### src/rtl/mips_pkg.sv
// Shared J-type encoding constants for the jump encoder and its users.
// Latency: n/a (constants, types and a pure function only).
// Backpressure: n/a.
//
// Contents: default J/JAL opcodes, error-bit positions, J-type field
// positions, the stage-1 request struct and the PC+4 helper.
package mips_pkg;

   localparam logic [5:0] OPC_J_DEF   = 6'b000010;
   localparam logic [5:0] OPC_JAL_DEF = 6'b000011;

   // Bit positions within the 2-bit error vector.
   localparam int ERR_MISALIGN = 0;
   localparam int ERR_REGION   = 1;

   // J-type instruction fields.
   localparam int OPC_MSB = 31;
   localparam int OPC_LSB = 26;
   localparam int IDX_MSB = 25;
   localparam int IDX_LSB = 0;

   typedef struct packed {
      logic [31:0] pc;
      logic [31:0] target;
      logic        link;
   } jreq_t;

   // Address of the delay-slot instruction; wraps modulo 2^32.
   function automatic logic [31:0] pc_plus4(input logic [31:0] pc);
      return pc + 32'd4;
   endfunction

endpackage

### src/rtl/jump_encoder_sat_counter.sv
// Saturating up-counter: increments on inc, sticks at all-ones.
// Latency: count reflects an increment one edge after inc is sampled.
// Backpressure: none; inc is sampled every cycle.
//
// Ports: clk, reset (async active-high), inc, count[W-1:0].
module sat_counter #(
   parameter int W = 16
) (
   input  logic         clk,
   input  logic         reset,
   input  logic         inc,
   output logic [W-1:0] count
);

   always_ff @(posedge clk or posedge reset) begin
      if (reset) begin
         count <= '0;
      end else if (inc && (count != {W{1'b1}})) begin
         count <= count + W'(1);
      end
   end

endmodule

### src/rtl/jump_encoder.sv
// Builds J/JAL instruction words from (pc, target), flagging misaligned or out-of-region targets.
// Latency: 2 cycles from input accept to out_valid; 1 result per cycle sustained.
// Backpressure: full valid/ready; holds 2 requests, output held stable while out_ready is low.
//
// Ports: clk, reset (async active-high);
//        in_valid/in_ready/in_pc/in_target/in_link  - request channel;
//        out_valid/out_ready/out_instr/out_err      - result channel;
//        enc_count/err_count                        - saturating delivery statistics.
module jump_encoder
   import mips_pkg::*;
#(
   parameter logic [5:0] OPC_J   = OPC_J_DEF,
   parameter logic [5:0] OPC_JAL = OPC_JAL_DEF,
   parameter int         CNT_W   = 16
) (
   input  logic             clk,
   input  logic             reset,
   input  logic             in_valid,
   output logic             in_ready,
   input  logic [31:0]      in_pc,
   input  logic [31:0]      in_target,
   input  logic             in_link,
   output logic             out_valid,
   input  logic             out_ready,
   output logic [31:0]      out_instr,
   output logic [1:0]       out_err,
   output logic [CNT_W-1:0] enc_count,
   output logic [CNT_W-1:0] err_count
);

   logic        s1_valid;
   jreq_t       s1_q;
   logic        out_adv;
   logic        s1_adv;
   logic        in_fire;
   logic [31:0] pc4;
   logic [1:0]  err_d;
   logic [31:0] instr_d;
   logic        out_fire;

   // in_ready depends only on state and out_ready, never on in_valid.
   assign out_adv  = !out_valid || out_ready;
   assign s1_adv   = s1_valid && out_adv;
   assign in_ready = !s1_valid || out_adv;
   assign in_fire  = in_valid && in_ready;
   assign out_fire = out_valid && out_ready;

   // Stage 1: capture the request. The payload register only loads on an
   // accepted transfer so idle-cycle X on the inputs never enters the pipe.
   always_ff @(posedge clk or posedge reset) begin
      if (reset) begin
         s1_valid <= 1'b0;
      end else if (in_fire) begin
         s1_valid <= 1'b1;
      end else if (s1_adv) begin
         s1_valid <= 1'b0;
      end
   end

   always_ff @(posedge clk or posedge reset) begin
      if (reset) begin
         s1_q <= '0;
      end else if (in_fire) begin
         s1_q <= '{pc: in_pc, target: in_target, link: in_link};
      end
   end

   // Encode from stage-1 contents. The region check compares against the
   // top nibble of pc+4 because that is what the jump datapath splices in.
   always_comb begin
      pc4                  = pc_plus4(s1_q.pc);
      err_d                = 2'b00;
      err_d[ERR_MISALIGN]  = (s1_q.target[1:0] != 2'b00);
      err_d[ERR_REGION]    = (s1_q.target[31:28] != pc4[31:28]);
      instr_d              = 32'h0;
      if (err_d == 2'b00) begin
         instr_d[OPC_MSB:OPC_LSB] = s1_q.link ? OPC_JAL : OPC_J;
         instr_d[IDX_MSB:IDX_LSB] = s1_q.target[27:2];
      end
   end

   // Stage 2: output register. When the output advances with stage 1 empty
   // the valid drops but the payload is left untouched (not observable).
   always_ff @(posedge clk or posedge reset) begin
      if (reset) begin
         out_valid <= 1'b0;
         out_instr <= 32'h0;
         out_err   <= 2'b00;
      end else if (out_adv) begin
         out_valid <= s1_valid;
         if (s1_valid) begin
            out_instr <= instr_d;
            out_err   <= err_d;
         end
      end
   end

   sat_counter #(.W(CNT_W)) u_enc_cnt (
      .clk   (clk),
      .reset (reset),
      .inc   (out_fire && (out_err == 2'b00)),
      .count (enc_count)
   );

   sat_counter #(.W(CNT_W)) u_err_cnt (
      .clk   (clk),
      .reset (reset),
      .inc   (out_fire && (out_err != 2'b00)),
      .count (err_count)
   );

endmodule

### config.mk
export PLATFORM = ihp-sg13g2
export DESIGN_NAME = jump_encoder
export DESIGN_NICKNAME = d
export VERILOG_FILES = /design/src/rtl/mips_pkg.sv /design/src/rtl/jump_encoder_sat_counter.sv /design/src/rtl/jump_encoder.sv
export SDC_FILE = /design/constraint.sdc
export NUM_CORES = 1
export LEC_CHECK = 0
export ABC_AREA = 1
export ABC_CLOCK_PERIOD_IN_PS = 2700
export BUFFER_PORTS_ARGS = -buffer_cell sg13g2_buf_4
export CORE_ASPECT_RATIO = 0.75
export CORE_UTILIZATION = 49
export CTS_CLUSTER_DIAMETER = 30
export DETAILED_ROUTE_END_ITERATION = 16
export GPL_TIMING_DRIVEN = 0
export PLACE_DENSITY = 0.78
export SLEW_MARGIN = 30
export SYNTH_ARGS = -nofsm -noshare
export SYNTH_HDL_FRONTEND = slang
export SYNTH_SLANG_ARGS = --single-unit
### constraint.sdc
create_clock -name clk -period 2.7 [get_ports clk]
set_clock_uncertainty 0.1 [all_clocks]
set_input_delay 0.135 -clock clk [delete_from_list [all_inputs] [get_ports clk]]
set_output_delay 0.135 -clock clk [all_outputs]
set_load 0.1 [all_outputs]
---- Word-level counts from Yosys, hierarchy flattened ----
Index checks and enable logic that the tools add are counted.
storage, ports and cells
  flip-flop bits (word level) ............. 133
  output and inout port bits .............. 68
  logic and storage cells ................. 36
cells by class
  $add $sub $neg .......................... 3
  equal/unequal tests ..................... 3
  multiplexer cells ....................... 4
  reduce and logical (&&, ||, !) cells .... 17
operator list
  cell                                                             number
  16-bit by 1-bit adder with 16-bit output, second input constant  2
  32-bit by 3-bit adder with 32-bit output, second input constant  1
  16-bit inequality test, second input constant                    2
  28-bit 2-to-1 mux                                                1
  1-bit logical AND                                                7
  2-bit nonzero test                                               3
  2-bit zero test                                                  2
  4-bit inequality test                                            1
  1-bit 2-to-1 mux                                                 3
  1-bit zero test                                                  2
  1-bit logical OR                                                 2
  2-bit AND reduction                                              1

---- Logic depth before layout (Yosys ltp) ----
  word-level depth ........................ 5
  gate-level depth with buffers ........... 12

---- Hierarchy ----
From an unflattened synthesis, not the netlist that was laid out.
second synthesis, totals
  cell total of the unflattened synthesis .. 570
  area, all modules ....................... 10712.2 µm²
modules (own cells, without submodules)
  module        instances  cells each  area each (µm²)  sequential area each (µm²)
  jump_encoder  1          356         7446.3           4653.9
  sat_counter   2          107         1633.0           783.8

---- Worst setup path after synthesis ----
No wires, ideal clock.
  path kind ............................... reg-to-reg
  from .................................... register out_valid
  to ...................................... register s1_q[64] in the netlist's numbering
  setup time .............................. 122 ps
  data arrival time ....................... 2089 ps
  data required time ...................... 2478 ps
  setup slack ............................. 389 ps
  stages on the path, launching flop included .. 6
  path buffers ............................ 2
  path through ............................ dfrbpq_1 nand3_1 nand2_1 buf_1 buf_1 mux2_1
between the ends
  word-level cells in the longest chain between the ends .. 4
RTL lines
  item                    line                text
  start, declared         jump_encoder.sv:23  output logic out_valid,
  start signal, assigned  jump_encoder.sv:90  out_valid <= s1_valid;
  1-bit zero test         jump_encoder.sv:42  assign out_adv = !out_valid || out_ready;
  1-bit logical OR        jump_encoder.sv:42
  1-bit logical OR        jump_encoder.sv:44  assign in_ready = !s1_valid || out_adv;
  net in_ready            jump_encoder.sv:19  output logic in_ready,
  1-bit logical AND       jump_encoder.sv:45  assign in_fire = in_valid && in_ready;
  end signal, assigned    jump_encoder.sv:64  s1_q <= '{pc: in_pc, target: in_target, link: in_link};
  end, declared           jump_encoder.sv:32  jreq_t s1_q;
The timed path passes the listed nets, and every way through them passes these cells.
A chain may end at the register's enable or synchronous reset.

---- Worst setup path after layout ----
  from .................................... register u_err_cnt.count[0]
  to ...................................... register u_err_cnt.count[5]
between the ends
  word-level cells in the longest chain between the ends .. 2
RTL lines
  item                                                                              line                            text
  start, declared                                                                   jump_encoder_sat_counter.sv:12  output logic [W-1:0] count
  start signal, assigned                                                            jump_encoder_sat_counter.sv:19  count <= count + W'(1);
  branches (longest 2 deep; another with 16-bit by 1-bit adder with 16-bit output)  --
Several ways; the timed one is not identified.

==> impl_metrics.toml <==
[run_status]
status = "finished, violations left"
violations = "max-fanout violations"

[drt]
drcViolationCount = 0
wl_per_cell_um = 27.52
wl_metal2_mm = 13.28
drt_wl_total_mm = 23.47
vias = 4758
metal3_length_mm = 9.676
dr_wl_metal4_um = 514
ant_nets = 0
dr.pass1.iters = 4
vias_per_cell = 5.578
drtIter0Drc = 255

[logic_synthesis]
syn_avg_cell_area_um2 = 18.42
syn_inst = 561
ys_seq_area_share_pct = 60.21
synthTopCellsByArea = "dfrbpq_1 60%, nand2_1 9.7%, mux2_1 9.3%"
synth_ff_type = "dfrbpq_1"
yosysWarnings = 1
synth_top_area_share_pct = 60.21
synth_cell_type_count = 25
syn_area_um2 = 10330
synthTopCellsByCount = "138 x nand2_1, 127 x dfrbpq_1, 61 x nand3_1, 53 x mux2_1, 45 x inv_1"
synth_most_common_cell = "nand2_1"
ys_ff_latch = 127
yosys.area.top_type = "dfrbpq_1"

[placed_design]
dp.cells = 739
dp_hpwl_mm = 16.97
io_buffers = 130
gp_congestion = 0.5367
pre_cts_ws_ns = 0.4512

[floorplan]
io-pin-count = 137
die_h_um = 160.8
row_count = 32
initial_utilization_pct = 51.14
dieArea_um2 = 32580
taps = 0
die_w_um = 202.7
coreArea_um2 = 20210

[timing]
slew_violations = 0
max_freq_mhz = 437.5
worst_pin_slew_ns = 0.2497
holdWs_ns = 0.01494
setup_viol = 0
drv_fanout = 1
grt_setup_unrepaired = "no"
fin_crit_ns = 2.286
hold_viol_final = 0
period_share_pct = 84.66
max_slew_margin_pct = 90.04
worst_slack_ns = 0.4143

[critical_path]
critPathMaxStageDelay_ns = 0.24
path_cells = "nand2_2 > nor3_2 > nand4_1 > nor3_2 > nand4_1 > nor3_2 > nand3_1 > buf_4 > buf_1 > buf_8 > buf_1 > nand3_1 > nand2_1"
cpMaxStageDelayCell = "dfrbpq_1"
rrSetupSlack_ns = 0.41
required_ns = 2.85
path_max_fanout = 8
endpoint_kind = "register"
critical_path_class = "reg2reg"
cp-start-kind = "register"
critPathBufInv = 4
crit_family = "simple AND/OR/NAND/NOR gates"
critPathArrivalTime_ns = 2.43
critPathMostFrequentCell = "nor3_2"

[grt]
grt_max_degree = 17
grt_pass1_wl_mm = 36.90
first_global_vias = 5122
grt_overflow = 0
track_usage_pct = 9.889
antenna_found_initial = 0

[clock_network]
numCtsBuffers = 49
clk_pin_slew_ns = 0.02
cts_root_buffer = "buf_8"
cts_max_path_buffers = 3
clock_latency_ns = 0.36
postCtsSetupRepairBufs = 0
numClockSinks = 127
cts_tree = "done"
h-tree-depth = 5

[power_and_ir_drop]
pwr_density_cell_nw_per_um2 = 403.7
irDropWorstVdd_mv = 5.769
leakage_nw = 473.7

[finish]
syn_to_final_growth_pct = 46.36
antenna_cells = 0
fillers = 790
final_util_pct = 74.85
drive_gt1_share_pct = 22.74
final_cells = 853
seq_area_um2 = 6222
multiInputGateArea_um2 = 3614
layout.nets = 923

[min_path]
holdCritPathClass = "in2async"

[run]
max-cap-violations = 0
==> flip-flops by register name, indices dropped and copies added, names as in the netlist <==
name             flops
out_valid            1
out_instr           28
u_err_cnt.count     16
u_enc_cnt.count     16
s1_valid             1
s1_q                63
out_err              2
==> cell families (layout without fill, tap and decap cells) <==
family | after synthesis | count (layout) | share of synthesized area [%]
compound gates | 20 | 20 | 1.791
xor+xnor | 20 | 20 | 2.809
buf+inv | 73 | 362 | 4.741
flops | 127 | 127 | 60.21
mux | 53 | 53 | 9.306
other cells | 1 | 4 | 0.07024
simple gates | 267 | 267 | 21.07
==> power by group <==
group          internal (mW)  switching, mW  total [mW]
sequential              2.79         0.0972        2.88
combinational          0.316          0.458       0.774
clock                   1.75          0.694        2.45
==> worst reg2reg max path, stage delays in order (launching register included) <==
cell and delay (ns):
dfrbpq_1 0.24, nand2_2 0.10, nor3_2 0.12, nand4_1 0.23, nor3_2 0.13, nand4_1 0.21
nor3_2 0.20, nand3_1 0.17, buf_4 0.13, buf_1 0.15, buf_8 0.12, buf_1 0.14
nand3_1 0.08, nand2_1 0.05
==> layout make-up <==
type	count	area share [%]
clock buffers	49	9.946
plain buffers	28	1.620
multi-input cells	360	23.90
flip-flops and latches	127	41.14
tie cells	4	0.1920
repair buffers	239	21.55
clock inverters	1	0.03599
inverters	45	1.620
==> metal layers <==
metal	part of all wire, %	vias up	track usage, %
Metal1	-	2519	-
Metal2	57	2164	26.31
Metal3	41	75	14.35
Metal4	2.2	0	0.3716
Metal5	0	-	0
==> through the flow <==
| stage | power (mW) | TNS, ns | instance area, um^2 |
|---|---|---|---|
| 2_1_floorplan | 3.372 | 0 | 10350 |
| 3_3_place_gp | 3.581 | -81.91 | 12240 |
| 3_5_place_dp | 3.610 | 0 | 12570 |
| 4_1_cts | 6.113 | 0 | 15120 |
| 5_1_grt | 6.291 | 0 | 15120 |
| 6_report | 6.105 | 0 | 15120 |
==> what timing repair did <==
action,4_1_cts,5_1_grt
endpoints found under the hold margin,64,0
hold buffers,64,0
gates resized for setup,0,0
==> path summary, 6_finish.rpt <==
path | to | depth (start not counted) | from
setup reg to reg | u_err_cnt.count[5] | 13 | u_err_cnt.count[0]
hold reg to reg | out_instr[8] | 2 | s1_q[11]
hold / removal | u_err_cnt.count[3] | 3 | reset
min in group clk | s1_q[62] | 4 | in_valid
max in group asynchronous | out_instr[4] | 6 | reset
setup / recovery | u_err_cnt.count[5] | 13 | u_err_cnt.count[0]
==> placed cells by master (no fill, tap or decap), types with 29 or more instances in the layout <==
master         count
buf_1             67
buf_4            133
buf_8             34
dfrbpq_1         127
dlygate4sd3_1     64
inv_1             46
mux2_1            53
nand2_1          138
nand3_1           61
nor2_1            29
Power figures use the tool's default switching activity.
